## src/rtl/id_pkg.sv

```systemverilog
// Decode-stage package: MIPS opcode/funct encodings and the operand-use and
// branch-class decode helpers shared by the decode front end.
//   uses_rs(instr)   - instruction reads the rs field as a source register
//   uses_rt(instr)   - instruction reads the rt field as a source register
//   is_branch(instr) - J, JAL, JR, JALR, BEQ, BNE, BLEZ, BGTZ, BLTZ, BGEZ
package id_pkg;

  localparam int unsigned INSTR_W = 32;
  localparam int unsigned QENTRY_W = 64;  // {pc, instr}

  typedef enum logic [5:0] {
    OP_SPECIAL = 6'h00,
    OP_REGIMM  = 6'h01,
    OP_J       = 6'h02,
    OP_JAL     = 6'h03,
    OP_BEQ     = 6'h04,
    OP_BNE     = 6'h05,
    OP_BLEZ    = 6'h06,
    OP_BGTZ    = 6'h07,
    OP_ADDI    = 6'h08,
    OP_ADDIU   = 6'h09,
    OP_SLTI    = 6'h0a,
    OP_SLTIU   = 6'h0b,
    OP_ANDI    = 6'h0c,
    OP_ORI     = 6'h0d,
    OP_XORI    = 6'h0e,
    OP_LUI     = 6'h0f,
    OP_LB      = 6'h20,
    OP_LH      = 6'h21,
    OP_LWL     = 6'h22,
    OP_LW      = 6'h23,
    OP_LBU     = 6'h24,
    OP_LHU     = 6'h25,
    OP_LWR     = 6'h26,
    OP_SB      = 6'h28,
    OP_SH      = 6'h29,
    OP_SWL     = 6'h2a,
    OP_SW      = 6'h2b,
    OP_SWR     = 6'h2e
  } opcode_e;

  typedef enum logic [5:0] {
    F_SLL   = 6'h00,
    F_SRL   = 6'h02,
    F_SRA   = 6'h03,
    F_SLLV  = 6'h04,
    F_SRLV  = 6'h06,
    F_SRAV  = 6'h07,
    F_JR    = 6'h08,
    F_JALR  = 6'h09,
    F_MFHI  = 6'h10,
    F_MTHI  = 6'h11,
    F_MFLO  = 6'h12,
    F_MTLO  = 6'h13,
    F_MULT  = 6'h18,
    F_MULTU = 6'h19,
    F_DIV   = 6'h1a,
    F_DIVU  = 6'h1b,
    F_ADD   = 6'h20,
    F_ADDU  = 6'h21,
    F_SUB   = 6'h22,
    F_SUBU  = 6'h23,
    F_AND   = 6'h24,
    F_OR    = 6'h25,
    F_XOR   = 6'h26,
    F_NOR   = 6'h27,
    F_SLT   = 6'h2a,
    F_SLTU  = 6'h2b
  } funct_e;

  // REGIMM rt-field selectors that count as branches
  localparam logic [4:0] RI_BLTZ = 5'h00;
  localparam logic [4:0] RI_BGEZ = 5'h01;

  function automatic logic uses_rs(input logic [INSTR_W-1:0] instr);
    logic r;
    r = 1'b0;
    case (opcode_e'(instr[31:26]))
      OP_SPECIAL: begin
        case (funct_e'(instr[5:0]))
          F_SLL, F_SRL, F_SRA, F_MFHI, F_MFLO: r = 1'b0;
          default:                             r = 1'b1;
        endcase
      end
      OP_REGIMM, OP_BEQ, OP_BNE, OP_BLEZ, OP_BGTZ,
      OP_ADDI, OP_ADDIU, OP_SLTI, OP_SLTIU, OP_ANDI, OP_ORI, OP_XORI,
      OP_LB, OP_LH, OP_LWL, OP_LW, OP_LBU, OP_LHU, OP_LWR,
      OP_SB, OP_SH, OP_SWL, OP_SW, OP_SWR:  r = 1'b1;
      default:                              r = 1'b0;
    endcase
    return r;
  endfunction

  function automatic logic uses_rt(input logic [INSTR_W-1:0] instr);
    logic r;
    r = 1'b0;
    case (opcode_e'(instr[31:26]))
      OP_SPECIAL: begin
        case (funct_e'(instr[5:0]))
          F_JR, F_JALR, F_MFHI, F_MTHI, F_MFLO, F_MTLO: r = 1'b0;
          default:                                      r = 1'b1;
        endcase
      end
      // LWL/LWR merge into rt, so they read it too
      OP_BEQ, OP_BNE, OP_LWL, OP_LWR,
      OP_SB, OP_SH, OP_SWL, OP_SW, OP_SWR: r = 1'b1;
      default:                             r = 1'b0;
    endcase
    return r;
  endfunction

  function automatic logic is_branch(input logic [INSTR_W-1:0] instr);
    logic r;
    r = 1'b0;
    case (opcode_e'(instr[31:26]))
      OP_J, OP_JAL, OP_BEQ, OP_BNE, OP_BLEZ, OP_BGTZ: r = 1'b1;
      OP_REGIMM:  r = (instr[20:16] == RI_BLTZ) || (instr[20:16] == RI_BGEZ);
      OP_SPECIAL: r = (instr[5:0] == F_JR) || (instr[5:0] == F_JALR);
      default:    r = 1'b0;
    endcase
    return r;
  endfunction

endpackage

```

## src/rtl/stage_id_buffered_queue.sv

```systemverilog
// id_fetch_queue: synchronous FIFO holding fetched {pc, instr} entries.
//   push/pop   - requests; ignored when full/empty respectively
//   flush      - synchronous clear of pointers and count; beats push/pop
//   wr_data    - entry to enqueue
//   rd_data    - current head entry (valid when !empty)
//   count      - occupancy, full/empty flags derived from it
module id_fetch_queue #(
  parameter int unsigned QDEPTH = 4,
  parameter int unsigned WIDTH  = 64
) (
  input  logic                         clk,
  input  logic                         rst,
  input  logic                         push,
  input  logic                         pop,
  input  logic                         flush,
  input  logic [WIDTH-1:0]             wr_data,
  output logic [WIDTH-1:0]             rd_data,
  output logic [$clog2(QDEPTH+1)-1:0]  count,
  output logic                         full,
  output logic                         empty
);

  localparam int unsigned PW = $clog2(QDEPTH);
  localparam int unsigned CW = $clog2(QDEPTH+1);

  logic [WIDTH-1:0] mem [QDEPTH];
  logic [PW-1:0]    wr_ptr;
  logic [PW-1:0]    rd_ptr;
  logic             do_push;
  logic             do_pop;

  assign full    = (count == CW'(QDEPTH));
  assign empty   = (count == '0);
  assign do_push = push && !full && !flush;
  assign do_pop  = pop && !empty && !flush;
  assign rd_data = mem[rd_ptr];

  // Storage carries no reset; stale entries are unreachable once pointers clear
  always_ff @(posedge clk) begin
    if (do_push) mem[wr_ptr] <= wr_data;
  end

  always_ff @(posedge clk or posedge rst) begin
    if (rst) begin
      wr_ptr <= '0;
      rd_ptr <= '0;
      count  <= '0;
    end else if (flush) begin
      wr_ptr <= '0;
      rd_ptr <= '0;
      count  <= '0;
    end else begin
      if (do_push) wr_ptr <= wr_ptr + 1'b1;
      if (do_pop)  rd_ptr <= rd_ptr + 1'b1;
      case ({do_push, do_pop})
        2'b10:   count <= count + 1'b1;
        2'b01:   count <= count - 1'b1;
        default: count <= count;
      endcase
    end
  end

endmodule

```

## src/rtl/stage_id_buffered.sv

```systemverilog
// Decode-stage front end with an instruction queue between IF and EX.
// Reads the register file for the queue head, forwards from EX/MEM, stalls
// on load-use hazards with bubbles, tracks delay slots to form the exception
// PC, and registers one issued instruction per cycle toward EX.
//   IF side : if_valid/if_pc/if_instr in, if_ready out (queue not full)
//   control : flush (discard everything), ex_stall (hold output register)
//   RF      : rf_addr1/2 out (head rs/rt), rf_data1/2 in (combinational)
//   fwd     : ex_wb_addr/data, ex_is_load, mem_wb_addr/data
//   EX side : id_valid, id_pc, id_instr, id_reg{1,2}_addr/data,
//             id_in_delay_slot, id_epc
//   status  : q_count
module stage_id_buffered
  import id_pkg::*;
#(
  parameter int unsigned QDEPTH    = 4,
  parameter int unsigned REGADDR_W = 5
) (
  input  logic                         clk,
  input  logic                         rst,
  input  logic                         if_valid,
  input  logic [31:0]                  if_pc,
  input  logic [31:0]                  if_instr,
  output logic                         if_ready,
  input  logic                         flush,
  input  logic                         ex_stall,
  output logic [REGADDR_W-1:0]         rf_addr1,
  output logic [REGADDR_W-1:0]         rf_addr2,
  input  logic [31:0]                  rf_data1,
  input  logic [31:0]                  rf_data2,
  input  logic [REGADDR_W-1:0]         ex_wb_addr,
  input  logic [31:0]                  ex_wb_data,
  input  logic                         ex_is_load,
  input  logic [REGADDR_W-1:0]         mem_wb_addr,
  input  logic [31:0]                  mem_wb_data,
  output logic                         id_valid,
  output logic [31:0]                  id_pc,
  output logic [31:0]                  id_instr,
  output logic [REGADDR_W-1:0]         id_reg1_addr,
  output logic [REGADDR_W-1:0]         id_reg2_addr,
  output logic [31:0]                  id_reg1_data,
  output logic [31:0]                  id_reg2_data,
  output logic                         id_in_delay_slot,
  output logic [31:0]                  id_epc,
  output logic [$clog2(QDEPTH+1)-1:0]  q_count
);

  logic [QENTRY_W-1:0] head;
  logic [31:0]         head_pc;
  logic [31:0]         head_instr;
  logic                q_full;
  logic                q_empty;
  logic                push;
  logic                pop;
  logic                hazard;
  logic                issue;
  logic [REGADDR_W-1:0] rs;
  logic [REGADDR_W-1:0] rt;
  logic [31:0]         op1;
  logic [31:0]         op2;
  logic                ds_flag;

  assign if_ready = !q_full;
  assign push     = if_valid && if_ready;

  id_fetch_queue #(
    .QDEPTH (QDEPTH),
    .WIDTH  (QENTRY_W)
  ) u_queue (
    .clk     (clk),
    .rst     (rst),
    .push    (push),
    .pop     (pop),
    .flush   (flush),
    .wr_data ({if_pc, if_instr}),
    .rd_data (head),
    .count   (q_count),
    .full    (q_full),
    .empty   (q_empty)
  );

  assign head_pc    = head[63:32];
  assign head_instr = head[31:0];
  assign rs         = REGADDR_W'(head_instr[25:21]);
  assign rt         = REGADDR_W'(head_instr[20:16]);
  assign rf_addr1   = rs;
  assign rf_addr2   = rt;

  function automatic logic [31:0] fwd_sel(
    input logic [REGADDR_W-1:0] a,
    input logic [REGADDR_W-1:0] ex_a,
    input logic [31:0]          ex_d,
    input logic [REGADDR_W-1:0] mem_a,
    input logic [31:0]          mem_d,
    input logic [31:0]          rf_d
  );
    logic [31:0] r;
    if (a == '0)         r = '0;
    else if (a == ex_a)  r = ex_d;
    else if (a == mem_a) r = mem_d;
    else                 r = rf_d;
    return r;
  endfunction

  always_comb begin
    op1    = fwd_sel(rs, ex_wb_addr, ex_wb_data, mem_wb_addr, mem_wb_data, rf_data1);
    op2    = fwd_sel(rt, ex_wb_addr, ex_wb_data, mem_wb_addr, mem_wb_data, rf_data2);
    hazard = !q_empty && ex_is_load && (ex_wb_addr != '0) &&
             ((uses_rs(head_instr) && (rs == ex_wb_addr)) ||
              (uses_rt(head_instr) && (rt == ex_wb_addr)));
    issue  = !ex_stall && !q_empty && !hazard;
  end

  // The queue ignores pop during flush, so no extra gating is needed here
  assign pop = issue;

  always_ff @(posedge clk or posedge rst) begin
    if (rst) begin
      id_valid         <= 1'b0;
      id_pc            <= '0;
      id_instr         <= '0;
      id_reg1_addr     <= '0;
      id_reg2_addr     <= '0;
      id_reg1_data     <= '0;
      id_reg2_data     <= '0;
      id_in_delay_slot <= 1'b0;
      id_epc           <= '0;
      ds_flag          <= 1'b0;
    end else if (flush) begin
      id_valid <= 1'b0;
      ds_flag  <= 1'b0;
    end else if (!ex_stall) begin
      if (issue) begin
        id_valid         <= 1'b1;
        id_pc            <= head_pc;
        id_instr         <= head_instr;
        id_reg1_addr     <= rs;
        id_reg2_addr     <= rt;
        id_reg1_data     <= op1;
        id_reg2_data     <= op2;
        // Delay-slot status is that of the previous issued instruction
        id_in_delay_slot <= ds_flag;
        id_epc           <= ds_flag ? (head_pc - 32'd4) : head_pc;
        ds_flag          <= is_branch(head_instr);
      end else begin
        id_valid <= 1'b0;
      end
    end
  end

endmodule

```

## config.mk

```make
export PLATFORM = asap7
export DESIGN_NAME = stage_id_buffered
export DESIGN_NICKNAME = d
export VERILOG_FILES = /design/src/rtl/id_pkg.sv /design/src/rtl/stage_id_buffered_queue.sv /design/src/rtl/stage_id_buffered.sv
export SDC_FILE = /design/constraint.sdc
export NUM_CORES = 1
export LEC_CHECK = 0
export BUFFER_PORTS_ARGS = -buffer_cell BUFx2_ASAP7_75t_R
export CORE_MARGIN = 1.5
export CORE_UTILIZATION = 41
export CORNER = BC
export CTS_CLUSTER_SIZE = 20
export DETAILED_ROUTE_END_ITERATION = 8
export PLACE_DENSITY_LB_ADDON = 0.2
export SLEW_MARGIN = 30
export SYNTH_ARGS = -nofsm -noshare
export SYNTH_HDL_FRONTEND = slang
export SYNTH_SLANG_ARGS = --single-unit
```

## constraint.sdc

```tcl
# times in ps, capacitances in fF
create_clock -name clk -period 627 [get_ports clk]
set_input_delay 94.05 -clock clk [delete_from_list [all_inputs] [get_ports clk]]
set_output_delay 94.05 -clock clk [all_outputs]
set_load 2 [all_outputs]
```

## asap7_excerpts/config.mk

```make
# Excerpt of asap7/config.mk
# The design's config.mk overrides what is set with ?=.
export DONT_USE_CELLS          = *x1p*_ASAP7* *xp*_ASAP7*
export DONT_USE_CELLS          += SDF* ICG*
export IO_PLACER_H             ?= M4
export IO_PLACER_V             ?= M5
export PLACE_DENSITY ?= 0.60
export MIN_ROUTING_LAYER       ?= M2
export MIN_CLK_ROUTING_LAYER   ?= M4
export MAX_ROUTING_LAYER       ?= M7
```

## asap7_excerpts/tech.lef

```lef
# Excerpt of asap7/lef/asap7_tech_1x_201209.lef
LAYER M1
  TYPE ROUTING ;
  DIRECTION VERTICAL ;
  PITCH 0.036 ;
  WIDTH 0.018 ;
END M1
LAYER M2
  TYPE ROUTING ;
  DIRECTION HORIZONTAL ;
  WIDTH 0.018 ;
  PITCH 0.045 0.036 ;
END M2
LAYER M3
  TYPE ROUTING ;
  DIRECTION VERTICAL ;
  PITCH 0.036 ;
  WIDTH 0.018 ;
END M3
LAYER M4
  TYPE ROUTING ;
  DIRECTION HORIZONTAL ;
  PITCH 0.048 ;
  WIDTH 0.024 ;
END M4
LAYER M5
  TYPE ROUTING ;
  DIRECTION VERTICAL ;
  PITCH 0.048 ;
  WIDTH 0.024 ;
END M5
LAYER M6
  TYPE ROUTING ;
  DIRECTION HORIZONTAL ;
  PITCH 0.064 ;
  WIDTH 0.032 ;
END M6
LAYER M7
  TYPE ROUTING ;
  DIRECTION VERTICAL ;
  PITCH 0.064 ;
  WIDTH 0.032 ;
  TYPE ROUTING ;
  DIRECTION VERTICAL ;
END M7
# Excerpt of asap7/lef/asap7sc7p5t_28_R_1x_220121a.lef
SITE asap7sc7p5t
  CLASS CORE ;
  SIZE 0.054 BY 0.270 ;
END asap7sc7p5t
```

## asap7_excerpts/setRC.tcl

```tcl
# Excerpt of asap7/setRC.tcl
# Resistance in kohm and capacitance in fF, per um of wire. Final timing uses extracted values instead.
set_layer_rc -layer M2 -resistance 4.62311E-02 -capacitance 1.84542E-01
set_layer_rc -layer M3 -resistance 3.63251E-02 -capacitance 1.53955E-01
set_layer_rc -layer M4 -resistance 2.03083E-02 -capacitance 1.89434E-01
set_layer_rc -layer M5 -resistance 1.93005E-02 -capacitance 1.71593E-01
set_layer_rc -layer M6 -resistance 1.18619E-02 -capacitance 1.76146E-01
set_layer_rc -layer M7 -resistance 1.25311E-02 -capacitance 1.47030E-01
set_wire_rc -signal -resistance 3.23151E-02 -capacitance 1.73323E-01
set_wire_rc -clock -resistance 5.13971E-02 -capacitance 1.44549E-01
```

## asap7_excerpts/cells.lib

```liberty
/* An excerpt, not the whole library; the values are those that the flow read. It holds, for a
   selection of cell families, the type with the most instances after synthesis of run 1. It also
   covers part of the worst setup path after synthesis of run 1. Delay tables are given for some
   arcs of that path. All files have the units and conditions of the first. Everything else is left
   out. */
/* asap7/lib/NLDM/asap7sc7p5t_AO_RVT_FF_nldm_211120.lib.gz */
library (asap7sc7p5t_AO_RVT_FF_nldm_211120) {
  delay_model : table_lookup;
  capacitive_load_unit (1,ff);
  leakage_power_unit : "1pW";
  time_unit : "1ps";
  voltage_unit : "1V";
  nom_temperature : 0;
  nom_voltage : 0.77;
  operating_conditions (PVT_0P77V_0C) {
    process : 1;
    temperature : 0;
    voltage : 0.77;
  }
  cell (AO21x1_ASAP7_75t_R) {
    area : 0.08748;
    leakage_power () {
      value : 82.0151;
    }
    pin (Y) {
      direction : output;
      function : "(A1 * A2) + (B)";
    }
    pin (A1) {
      direction : input;
      capacitance : 0.620008;
    }
    pin (A2) {
      direction : input;
      capacitance : 0.634173;
    }
    pin (B) {
      direction : input;
      capacitance : 0.634463;
    }
  }
}
/* asap7/lib/NLDM/asap7sc7p5t_INVBUF_RVT_FF_nldm_220122.lib.gz */
library (asap7sc7p5t_INVBUF_RVT_FF_nldm_211120) {
  cell (INVx1_ASAP7_75t_R) {
    area : 0.04374;
    leakage_power () {
      value : 32.6162;
    }
    pin (Y) {
      direction : output;
      function : "!A";
    }
    pin (A) {
      direction : input;
      capacitance : 0.683716;
    }
  }
}
/* asap7/lib/NLDM/asap7sc7p5t_SIMPLE_RVT_FF_nldm_211120.lib.gz */
library (asap7sc7p5t_SIMPLE_RVT_FF_nldm_250407) {
  lu_table_template (delay_template_7x7) {
    variable_1 : input_net_transition;
    variable_2 : total_output_net_capacitance;
  }
  cell (AND2x2_ASAP7_75t_R) {
    area : 0.08748;
    cell_leakage_power : 91.3895;
    leakage_power () {
      value : 91.3895;
    }
    pin (Y) {
      direction : output;
      function : "(A * B)";
    }
    pin (A) {
      direction : input;
      capacitance : 0.565527;
    }
    pin (B) {
      direction : input;
      capacitance : 0.577011;
    }
  }
  cell (NOR2x1_ASAP7_75t_R) {
    area : 0.08748;
    cell_leakage_power : 45.8729;
    leakage_power () {
      value : 45.8729;
    }
    pin (Y) {
      direction : output;
      function : "(!A * !B)";
    }
    pin (A) {
      direction : input;
      capacitance : 1.08944;
    }
    pin (B) {
      direction : input;
      capacitance : 1.10419;
    }
  }
  cell (OR5x1_ASAP7_75t_R) {
    area : 0.11664;
    pin (Y) {
      direction : output;
      function : "(A) + (B) + (C) + (D) + (E)";
      timing () {
        related_pin : "D";
        timing_sense : positive_unate;
        timing_type : combinational;
        cell_fall (delay_template_7x7) {
          index_1 ("5, 10, 20, 40, 80, 160, 320");
          index_2 ("0.72, 1.44, 2.88, 5.76, 11.52, 23.04, 46.08");
          values ( \
            "31.0154, 34.1902, 39.3472, 47.8413, 62.5728, 89.858, 143.277", \
            "31.9488, 35.1254, 40.2692, 48.7728, 63.4906, 90.7866, 144.206", \
            "33.6021, 36.7786, 41.9195, 50.4247, 65.15, 92.4509, 145.871", \
            "36.3921, 39.5975, 44.7668, 53.2798, 68.0244, 95.3381, 148.739", \
            "40.2084, 43.5131, 48.8743, 57.6098, 72.5667, 99.9795, 153.383", \
            "46.3699, 49.8347, 55.3851, 64.3203, 79.5006, 107.21, 160.851", \
            "57.3596, 61.1592, 67.1435, 76.5934, 92.1576, 120.086, 173.673" \
          );
        }
      }
    }
    pin (A) {
      direction : input;
      capacitance : 0.56734;
    }
    pin (B) {
      direction : input;
      capacitance : 0.522478;
    }
    pin (C) {
      direction : input;
      capacitance : 0.520474;
    }
    pin (D) {
      direction : input;
      capacitance : 0.52088;
    }
    pin (E) {
      direction : input;
      capacitance : 0.561649;
    }
  }
  cell (XNOR2x1_ASAP7_75t_R) {
    area : 0.17496;
    pin (Y) {
      direction : output;
      function : "(A * B) + (!A * !B)";
      timing () {
        related_pin : "B";
        timing_sense : non_unate;
        timing_type : combinational;
        cell_rise (delay_template_7x7) {
          index_1 ("5, 10, 20, 40, 80, 160, 320");
          index_2 ("0.72, 1.44, 2.88, 5.76, 11.52, 23.04, 46.08");
          values ( \
            "7.48955, 9.42992, 13.1912, 20.5606, 35.1665, 64.327, 122.584", \
            "8.69749, 10.626, 14.3929, 21.7887, 36.4105, 65.5635, 123.844", \
            "10.4827, 12.7339, 16.782, 24.187, 38.8596, 68.0303, 126.346", \
            "13.1471, 15.8437, 20.5617, 28.8471, 43.7112, 72.9112, 131.223", \
            "17.0647, 20.4156, 26.1903, 36.0884, 52.9014, 82.6742, 141.003", \
            "23.2177, 27.3522, 34.4944, 46.808, 66.8938, 101.004, 160.736", \
            "32.6497, 38.0876, 47.2901, 62.5635, 87.5743, 128.546, 197.043" \
          );
        }
      }
    }
    pin (A) {
      direction : input;
      capacitance : 1.68122;
    }
    pin (B) {
      direction : input;
      capacitance : 1.69924;
    }
  }
}
/* asap7/lib/NLDM/asap7sc7p5t_SEQ_RVT_FF_nldm_220123.lib */
library (asap7sc7p5t_SEQ_RVT_FF_nldm_220123) {
  cell (DFFHQNx1_ASAP7_75t_R) {
    area : 0.2916;
    leakage_power () {
      value : 150.698;
    }
    pin (QN) {
      direction : output;
      function : "IQN";
    }
    pin (CLK) {
      direction : input;
      capacitance : 0.52201;
    }
    pin (D) {
      direction : input;
      capacitance : 0.62135;
    }
    ff (IQN,IQNN) {
      clocked_on : "CLK";
      next_state : "!D";
    }
  }
}
```

# Yosys cells after proc, flatten, opt, wreduce, memory -nomap -nowiden

Memory sizes are Yosys's and may differ from the RTL's.
Cells that the tools add are included.

Memory bits (read-only): 0
Word-level logic and storage cells: 127
Output and inout port bits: 186
Memory bits (writable): 256
Bits of input ports: 208
Register bits after elaboration: 180
Bits in latches: 0
Memories: 1

Bitwise logic cells: 2
Div/mod/pow operators: 0
Reductions and logical operators: 37
Shift-type cells: 0
Order comparisons: 0
$add $sub $neg: 5
$mul: 0
Eq/ne operators: 43
Muxes and demuxes: 26

Memory list:

| name        | words | bits a word | rd ports | clocked after memory_dff | wr ports | RTL line                      | text |
|---|---|---|---|---|---|---|---|
| u_queue.mem | 4     | 64          | 1        | 0                        | 1        | stage_id_buffered_queue.sv:26 | `logic [WIDTH-1:0] mem [QDEPTH];` |

Operators by type and width:

| cell                                                                  | count |
|---|---|
| 32-bit two-way mux                                                    | 7 |
| 6-bit equality test, second input constant                            | 12 |
| 6-bit by 4-bit equality test with 1-bit output, second input constant | 9 |
| 32-bit by 3-bit subtractor with 32-bit output, second input constant  | 1 |
| 6-bit by 2-bit equality test with 1-bit output, second input constant | 4 |
| 6-bit by 3-bit equality test with 1-bit output, second input constant | 4 |
| 6-bit by 5-bit equality test with 1-bit output, second input constant | 4 |
| 24-bit OR reduction                                                   | 1 |
| 5-bit equality test                                                   | 4 |
| 1-bit logical AND                                                     | 12 |
| 6-bit zero test                                                       | 2 |
| 6-bit OR reduction                                                    | 2 |
| 5-bit zero test                                                       | 2 |
| 1-bit two-way mux                                                     | 10 |
| 9-bit OR reduction                                                    | 1 |
| 2-bit two-way mux                                                     | 4 |
| 6-bit by 1-bit equality test with 1-bit output, second input constant | 1 |
| 3-bit case mux with 2 select lines                                    | 1 |
| 2-bit nonzero test                                                    | 3 |
| 5-bit by 1-bit equality test with 1-bit output, second input constant | 1 |
| 1-bit zero test                                                       | 5 |
| 5-bit nonzero test                                                    | 1 |
| 5-bit OR reduction                                                    | 1 |
| 2-bit by 1-bit adder with 2-bit output, second input constant         | 2 |
| other kinds (15)                                                      | 19 |

# Depth between registers and ports, before layout

Gate-level depths: netlist of run 1.
An unclocked memory read counts as a cell.

Depth after elaboration: 15
Depth in mapped cells: 15
Gate-level depth less buffers: 9

# Modules after synthesis

A second synthesis of run 1 with hierarchy kept.

Cells, all modules: 2533
Area total of the unflattened synthesis: 323.384 um^2

By module, submodules not included:

| module            | sequential area each (um^2) | times used | cells each | area each (um^2) |
|---|---|---|---|---|
| id_fetch_queue    | 77.303                      | 1          | 1478       | 183.635 |
| stage_id_buffered | 61.032                      | 1          | 1055       | 139.749 |

# Least setup slack after synthesis of run 1

OpenSTA, ideal clock, no wires.

Kind: register -> register
Start point: register u_queue.rd_ptr[0]
End point: register id_epc[29]
Data arrival time: 348.8 ps
Cell stages (with the launch flop): 13
Setup slack: 263.6 ps
Buffers on the path: 3
Required time: 612.4 ps
Cell sequence: DFFASRHQNx1 -> INVx1 -> BUFx3 -> BUFx2 -> OA211x2 -> OR5x1 -> OR5x1 -> BUFx6f -> OR5x1 -> OR4x1 -> OR3x1 -> XNOR2x1 -> AO21x2

Longest elaborated chain between the ends: 11
Elaborated cells on any way between the ends: 54
Classes of those cells: 1 x add/sub; 34 x eq/ne; 5 x mux; 13 x reduce/logical; 1 x memory

Ends and longest elaborated chain:

| what                                                                         | RTL line                                           | text |
|---|---|---|
| start: declaration                                                           | stage_id_buffered_queue.sv:28                      | `logic [PW-1:0] rd_ptr;` |
| start signal: assignment                                                     | stage_id_buffered_queue.sv:54                      | `if (do_pop) rd_ptr <= rd_ptr + 1'b1;` |
| memory read 4 x 64 bit *                                                     | --                                                 |  |
| 6-bit by 4-bit equality test with 1-bit output, or another cell as far along | id_pkg.sv:99                                       | `case (funct_e'(instr[5:0]))` |
| 6-bit OR reduction or 5-bit OR reduction (tied branches)                     | id_pkg.sv:99, id_pkg.sv:80                         |  |
| 1-bit two-way mux, on equally long branches                                  | id_pkg.sv:99, id_pkg.sv:80                         |  |
| 1-bit case mux with 2 select lines, on equally long branches                 | id_pkg.sv:97, id_pkg.sv:78                         |  |
| 1-bit logical AND, on equally long branches                                  | stage_id_buffered.sv:109, stage_id_buffered.sv:108 |  |
| 1-bit logical OR                                                             | stage_id_buffered.sv:108                           | `((uses_rs(head_instr) && (rs == ex_wb_addr)) \|\|` |
| 1-bit logical AND                                                            | stage_id_buffered.sv:107                           | `hazard = !q_empty && ex_is_load && (ex_wb_addr != '0) &&` |
| 1-bit zero test                                                              | stage_id_buffered.sv:110                           | `issue = !ex_stall && !q_empty && !hazard;` |
| 1-bit logical AND                                                            | stage_id_buffered.sv:110                           |  |
| 3-bit AND reduction (no line)                                                | --                                                 |  |
| end signal: assignment                                                       | stage_id_buffered.sv:142                           | `id_epc <= ds_flag ? (head_pc - 32'd4) : head_pc;` |
| end: declaration                                                             | stage_id_buffered.sv:43                            | `output logic [31:0] id_epc,` |

Mark *: on every way between the ends. The rest lies on a longest branch, timed or not.
A chain may end at the register's enable or synchronous reset.

# Worst setup path after layout of run 1

Start point: register u_queue.rd_ptr[1]
End point: register id_reg2_data[20]

Longest elaborated chain between the ends: 11
Elaborated cells on any way between the ends: 57
Classes of those cells: 35 x eq/ne; 7 x mux; 14 x reduce/logical; 1 x memory

Ends and longest elaborated chain:

| what                                                                         | RTL line                                           | text |
|---|---|---|
| memory read 4 x 64 bit *                                                     | --                                                 |  |
| 6-bit by 4-bit equality test with 1-bit output, or another cell as far along | id_pkg.sv:99                                       |  |
| 6-bit OR reduction or 5-bit OR reduction (tied branches)                     | id_pkg.sv:99, id_pkg.sv:80                         |  |
| 1-bit two-way mux, on equally long branches                                  | id_pkg.sv:99, id_pkg.sv:80                         |  |
| 1-bit case mux with 2 select lines, on equally long branches                 | id_pkg.sv:97, id_pkg.sv:78                         |  |
| 1-bit logical AND, on equally long branches                                  | stage_id_buffered.sv:109, stage_id_buffered.sv:108 |  |
| 1-bit logical OR                                                             | stage_id_buffered.sv:108                           |  |
| 1-bit logical AND                                                            | stage_id_buffered.sv:107                           |  |
| 1-bit zero test                                                              | stage_id_buffered.sv:110                           |  |
| 1-bit logical AND                                                            | stage_id_buffered.sv:110                           |  |
| 3-bit AND reduction (no line)                                                | --                                                 |  |
| end signal: assignment                                                       | stage_id_buffered.sv:139                           | `id_reg2_data <= op2;` |
| end: declaration                                                             | stage_id_buffered.sv:41                            | `output logic [31:0] id_reg2_data,` |

Marks and branches as above.

# Use of the excerpt's cells after synthesis of run 1

Instances and area:

| cell type                     | count | area (um^2) |
|---|---|---|
| AO21x1                        | 421   | 36.829 |
| NOR2x1                        | 284   | 24.844 |
| INVx1                         | 259   | 11.329 |
| DFFHQNx1                      | 256   | 74.650 |
| AND2x2                        | 192   | 16.796 |
| OR5x1                         | 7     | 0.816 |
| XNOR2x1                       | 3     | 0.525 |
| types not in the excerpt (26) | 1046  | 152.128 |
| total                         | 2468  | 317.917 |

# Cell delays on the worst setup path before layout of run 1

OpenSTA, ideal clock, no wires.

Kind: register -> register
Clock arrival at the launching flip-flop: 0.0 ps

Arcs:

| cell type   | arc       | edges        | slew at the input (ps) | load capacitance (fF) | arc delay (ps) |
|---|---|---|---|---|---|
| DFFASRHQNx1 | CLK to QN | rise to rise | 0.0                    | 4.15                  | 49.0 |
| INVx1       | A to Y    | rise to fall | 34.6                   | 1.57                  | 12.7 |
| BUFx3       | A to Y    | fall to fall | 15.6                   | 4.67                  | 18.8 |
| BUFx2       | A to Y    | fall to fall | 11.2                   | 5.03                  | 20.4 |
| OA211x2     | C to Y    | fall to fall | 15.6                   | 1.71                  | 31.0 |
| OR5x1       | D to Y    | fall to fall | 11.9                   | 3.26                  | 41.7 |
| OR5x1       | C to Y    | fall to fall | 24.6                   | 1.33                  | 35.9 |
| BUFx6f      | A to Y    | fall to fall | 14.8                   | 7.75                  | 17.4 |
| OR5x1       | A to Y    | fall to fall | 10.2                   | 3.93                  | 37.3 |
| OR4x1       | B to Y    | fall to fall | 27.6                   | 2.26                  | 33.9 |
| OR3x1       | B to Y    | fall to fall | 17.9                   | 1.70                  | 25.3 |
| XNOR2x1     | B to Y    | fall to rise | 13.4                   | 0.64                  | 9.1 |
| AO21x2      | A2 to Y   | rise to rise | 13.4                   | 0.62                  | 16.1 |

Data arrival time: 348.8 ps
Required time: 612.4 ps
Setup slack: 263.6 ps

==> results of run 1 <==
==> flip-flops by register name (all words and copies together) (netlist names) <==
signal	cells
id_reg2_data	32
ds_flag	1
u_queue.count	3
id_reg1_data	32
u_queue.mem	256
u_queue.rd_ptr	2
id_pc	32
id_valid	1
u_queue.wr_ptr	2
id_instr	32
id_in_delay_slot	1
id_epc	30
==> final timing paths <==
kind / from / cells past startpoint / slack [ps] / endpoint
setup / recovery: u_queue.rd_ptr[1]$_DFFE_PP0P_ / 12 / 56 / id_reg2_data[20]$_DFFE_PP0P_
hold / removal: rst / 2 / 22 / id_pc[24]$_DFFE_PP0P_
setup reg to reg: u_queue.rd_ptr[1]$_DFFE_PP0P_ / 12 / 56 / id_reg2_data[20]$_DFFE_PP0P_
hold reg to reg: id_epc[4]$_DFFE_PP0P_ / 2 / 48 / id_epc[4]$_DFFE_PP0P_
max in group asynchronous: rst / 4 / 482 / id_pc[1]$_DFFE_PP0P_
min in group clk: ex_stall / 3 / 33 / id_valid$_DFFE_PP0P_
==> synthesized netlist by cell type (all sizes together) (65+ instances only) <==
library cell  number
DFFASRHQN        168
INV              259
DFFHQN           256
OA21              70
AND2             192
NAND2            138
OR2               92
NOR2             284
BUF              199
OR3               65
OA211            154
AO21             422
==> stage by stage <==
stage,cells,setup slack (ps)
floorplan,2635,217
global placement,3110,130
detailed placement,3110,119
CTS,3153,116
global route,3160,46.2
finish,3160,55.9
==> cells by family after synthesis <==
family          after synthesis  share of synthesized area
simple gates                822                      0.229
compound gates              707                      0.222
buf+inv                     458                     0.0857
flops                       424                      0.435
xor+xnor                     56                     0.0284
other cells                   1                   0.000138
==> power breakdown <==
group	switching [mW]	internal, mW	leakage (nW)
combinational	1.02	1.18	142
clock	0.362	0.396	8.91
sequential	0.269	1.70	57.9
total	1.65	3.28	208
==> per-layer routing <==
metal / wire (um) / global-route usage
M2: 3300 / 0.239
M4: 906 / 0.0351
M7: 0 / 0
M3: 3430 / 0.177
M6: 0 / 0
M5: 292 / 0.0226
==> layout make-up <==
class                      instances  area share
sequential                       424       0.384
clock buffer                      40      0.0249
timing repair buffer             425      0.0932
multi-input combinational       1585       0.424
tap                              256      0.0207
tie                              168      0.0204
clock inverter                     3     0.00154
inverter                         259      0.0316
==> impl_metrics.toml, run 1 <==
[setup_path]
slowest_stage = "NOR2x2"
endpoint_kind = "flop"
cp.required_ps = 684
crit_fanout = 59
critPathLaunchType = "flop"
worst_path_dominant_cell_family = "simple AND/OR/NAND/NOR gates"
crit_arrival_ps = 629
slowest_delay_ps = 70
worstSetupPathType = "flop to flop"
worstPathCellList = "BUFx6f -> BUFx6f -> BUFx16f -> OA211x2 -> OR4x1 -> AO211x2 -> AO32x1 -> OA211x2 -> OR3x1 -> NOR2x2 -> BUFx3 -> AO21x1"
path_buf_inv = 4

[place]
dpl_cell_area_um2 = 349
post-dp-hpwl_mm = 5.70
routabilityCongestion = 0.585
portBuffers = 393

[synth]
synth-seq-area-share = 0.435
ys_seq_elements = 424
synth_top_cell_area_share = 0.235
syn_inst = 2468
synth_ff_type = "DFFHQNx1"
async_reset_ff_frac = 0.396
yosysTopAreaCell = "DFFHQNx1"
avgSynthCellArea_um2 = 0.129
synthDistinctLibCells = 33
synth_area_um2 = 318
ys_warn_count = 1
synth_top_cells_by_area = "DFFHQNx1, DFFASRHQNx1, AO21x1"

[clocking]
cts_hold_buf = 0
clock_sinks = 424
h-tree-depth = 1
clk_pin_slew_ps = 15
cts_resized = 0
cts_max_path_buffers = 3
clock_latency_ps = 77
cts_made_buffers = 25
cts_tree = "done"
cts_root_buf = "BUFx8"
cts_setup_buffers = 0

[power]
leakagePower_nw = 208
irDropWorstVdd_mv = 3.93
p_total_mw = 4.93
p_per_area_nw_per_um2 = 13700

[timing]
fin_crit_sh = 0.911
fmax_mhz = 1750
slew_violations = 0
setup_tns_ps = 0
whs_ps = 22.3
slew_headroom = 0.360
tightest_slew_ps = 205
min_period_ps = 571
fin_worst_skew_ps = 10.7
hold_viol = 0
rsz0062_at_grt = "false"
setup_viol = 0

[drt]
drtPass1Iterations = 4
wl_per_cell_um = 2.51
drtIter0Drc = 475
drt-total-wl_mm = 7.93
route.detailed.drc = 0
num_vias = 22800
vias_per_cell = 7.20
ant_nets = 0

[layout]
syn_to_final_growth_pct = 13.4
finalNetCount = 3096
final_util = 0.471
n_antenna_cell = 0
final_cell_mix = "AO21x1, BUFx2, NOR2x1"
fill_cells = 3997
fin_area_um2 = 361
regArea_um2 = 138
final_common_cell = "AO21x1"
multiInputGateArea_um2 = 153
drive_gt1_frac = 0.361

[floorplanning]
coreArea_um2 = 766
die_w_um = 30.8
die_h_um = 30.8
rows = 102
start_util = 0.415
io_pins = 394
dieArea_um2 = 951

[global_route]
grt_max_degree = 109
grt-ovfl-total = 0
grt_pass1_vias = 20100
grt_usage = 0.0963
grt_pass1_wl_mm = 11.9

[run_status]
outcome = "finished clean"

[hold_path]
hold_path_class = "primary input to asynchronous set/reset pin"

[job]
drv_cap = 0
Power figures use the tool's default switching activity.
==> run 2, diff against run 1 <==
--- a/config.mk
+++ b/config.mk
@@ -13,4 +13,5 @@
 export DETAILED_ROUTE_END_ITERATION = 8
 export PLACE_DENSITY_LB_ADDON = 0.2
+export RECOVER_POWER = 50
 export SLEW_MARGIN = 30
 export SYNTH_ARGS = -nofsm -noshare
==> constraint.sdc (replaced) <==
# times in ps, capacitances in fF
create_clock -name clk -period 627 [get_ports clk]
set_input_delay 94.05 -clock clk [delete_from_list [all_inputs] [get_ports clk]]
set_output_delay 94.05 -clock clk [all_outputs]
set_load 10 [all_outputs]
==> run 2 against run 1 <==
Die area did not move. Flip-flop and latch count is the same. Cell area shrank 0.53%. Clock power is essentially flat. Setup slack worse by 1.0 ps. Wire length hardly changed. Critical endpoint unchanged.
==> impl_metrics.toml, run 2 (synthesis results as in run 1) <==
[global_route]
grt-ovfl-total = 0
grt_pass1_wl_mm = 11.9
grt_max_degree = 109
grt_pass1_vias = 20100
grt_usage = 0.0963

[timing]
setup_tns_ps = 0
fin_crit_sh = 0.912
tightest_slew_ps = 235
fmax_mhz = 1750
fin_worst_skew_ps = 10.8
setup_viol = 0
hold_viol = 0
rsz0062_at_grt = "false"
min_period_ps = 572
slew_headroom = 0.267
slew_violations = 0

[job]
drv_cap = 0

[power]
pwr-share-comb = 0.509
p_clk_frac = 0.136
swShare = 0.409
irDropWorstVdd_mv = 6.75
leakagePower_nw = 206
p_sw_mw = 2.27
p_per_area_nw_per_um2 = 15500
p_total_mw = 5.55
pwr-share-seq = 0.355
p_int_mw = 3.28

[clocking]
cts_tree = "done"
cts_max_path_buffers = 3
clk_pin_slew_ps = 14
h-tree-depth = 1
cts_hold_buf = 0
cts_setup_buffers = 0
cts_made_buffers = 25
cts_root_buf = "BUFx8"
clock_latency_ps = 77
clock_sinks = 424
cts_resized = 0

[drt]
vias_per_cell = 7.17
num_vias = 22700
route.detailed.drc = 0
ant_nets = 0
drt-total-wl_mm = 7.93
drtPass1Iterations = 4
wl_per_cell_um = 2.51
drtIter0Drc = 526

[layout]
finalNetCount = 3096
drive_gt1_frac = 0.359
n_antenna_cell = 0
final_cell_mix = "AO21x1, BUFx2, NOR2x1"
final_common_cell = "AO21x1"
largest_reg_flops = 256
syn_to_final_growth_pct = 12.8
regMostFlops = "u_queue.mem"

[run_status]
outcome = "finished clean"

[floorplanning]
coreArea_um2 = 766
io_pins = 394
die_w_um = 30.8
dieArea_um2 = 951
rows = 102
die_h_um = 30.8
start_util = 0.415

[setup_path]
cp.required_ps = 684
critPathLaunchType = "flop"
crit_arrival_ps = 630
worstSetupPathType = "flop to flop"
crit_fanout = 59
endpoint_kind = "flop"

[place]
routabilityCongestion = 0.585
post-dp-hpwl_mm = 5.70
portBuffers = 393

[hold_path]
hold_path_class = "primary input to flop"
-- run 2: through the flow --
step,setup WS (ps),instances,hold slack (ps),utilization,instance area (um^2)
after floorplan,217,2635,46.9,-,325
after global placement,130,3110,47.9,0.455,349
after detailed placement,119,3110,47.8,0.455,349
after CTS,116,3153,17.6,0.468,358
after global routing,46.2,3160,28.1,0.468,359
final,54.9,3160,32.9,0.468,359
-- run 2: area by class of cell --
type                       count  area [um^2]
sequential                   424          138
clock inverter                 3        0.554
tap                          256         7.46
tie                          168         7.35
fill                        4012          407
multi-input combinational   1585          152
clock buffer                  40         8.98
inverter                     259         11.4
timing repair buffer         425         32.2
-- run 2: path summary, 6_finish.rpt --
check / start / to / slack, ps / depth (start not counted)
worst max-delay path: u_queue.rd_ptr[1]$_DFFE_PP0P_ / id_reg2_data[20]$_DFFE_PP0P_ / 55 / 12
worst min-delay path: ex_stall / id_valid$_DFFE_PP0P_ / 33 / 3
worst max register to register: u_queue.rd_ptr[1]$_DFFE_PP0P_ / id_reg2_data[20]$_DFFE_PP0P_ / 55 / 12
worst min register to register: id_epc[4]$_DFFE_PP0P_ / id_epc[4]$_DFFE_PP0P_ / 48 / 2
max in group asynchronous: rst / id_pc[1]$_DFFE_PP0P_ / 359 / 4
min in group asynchronous: rst / id_pc[24]$_DFFE_PP0P_ / 40 / 2
-- run 2: critical path: stages, from the launching register on --
cell and delay, ps:
DFFASRHQNx1 48, BUFx6f 29, BUFx6f 32, BUFx16f 35, OA211x2 36, OR4x1 38
AO211x2 20, AO32x1 21, OA211x2 24, OR3x1 50, NOR2x2 69, BUFx3 49
AO21x1 19
-- run 2: power groups by stage --
stage                     sequential (mW)  combinational (mW)  clock, mW
after global routing                 1.99                2.93      0.798
after CTS                            1.97                2.83      0.770
after global placement               2.00                2.81          0
after detailed placement             2.00                2.82          0
final                                1.97                2.83      0.756
after floorplan                      1.98                2.40          0
-- run 2: layer usage --
metal  GRT usage  share of wire  vias up  routed length (um)
M7             0              0        -                   0
M6             0              0        0                   0
M3         0.177           0.43     1424                3440
M5        0.0226          0.037        0                 296
M2         0.239           0.41    12300                3270
M4        0.0351           0.12      227                 928
M1             -              -     8665                   -
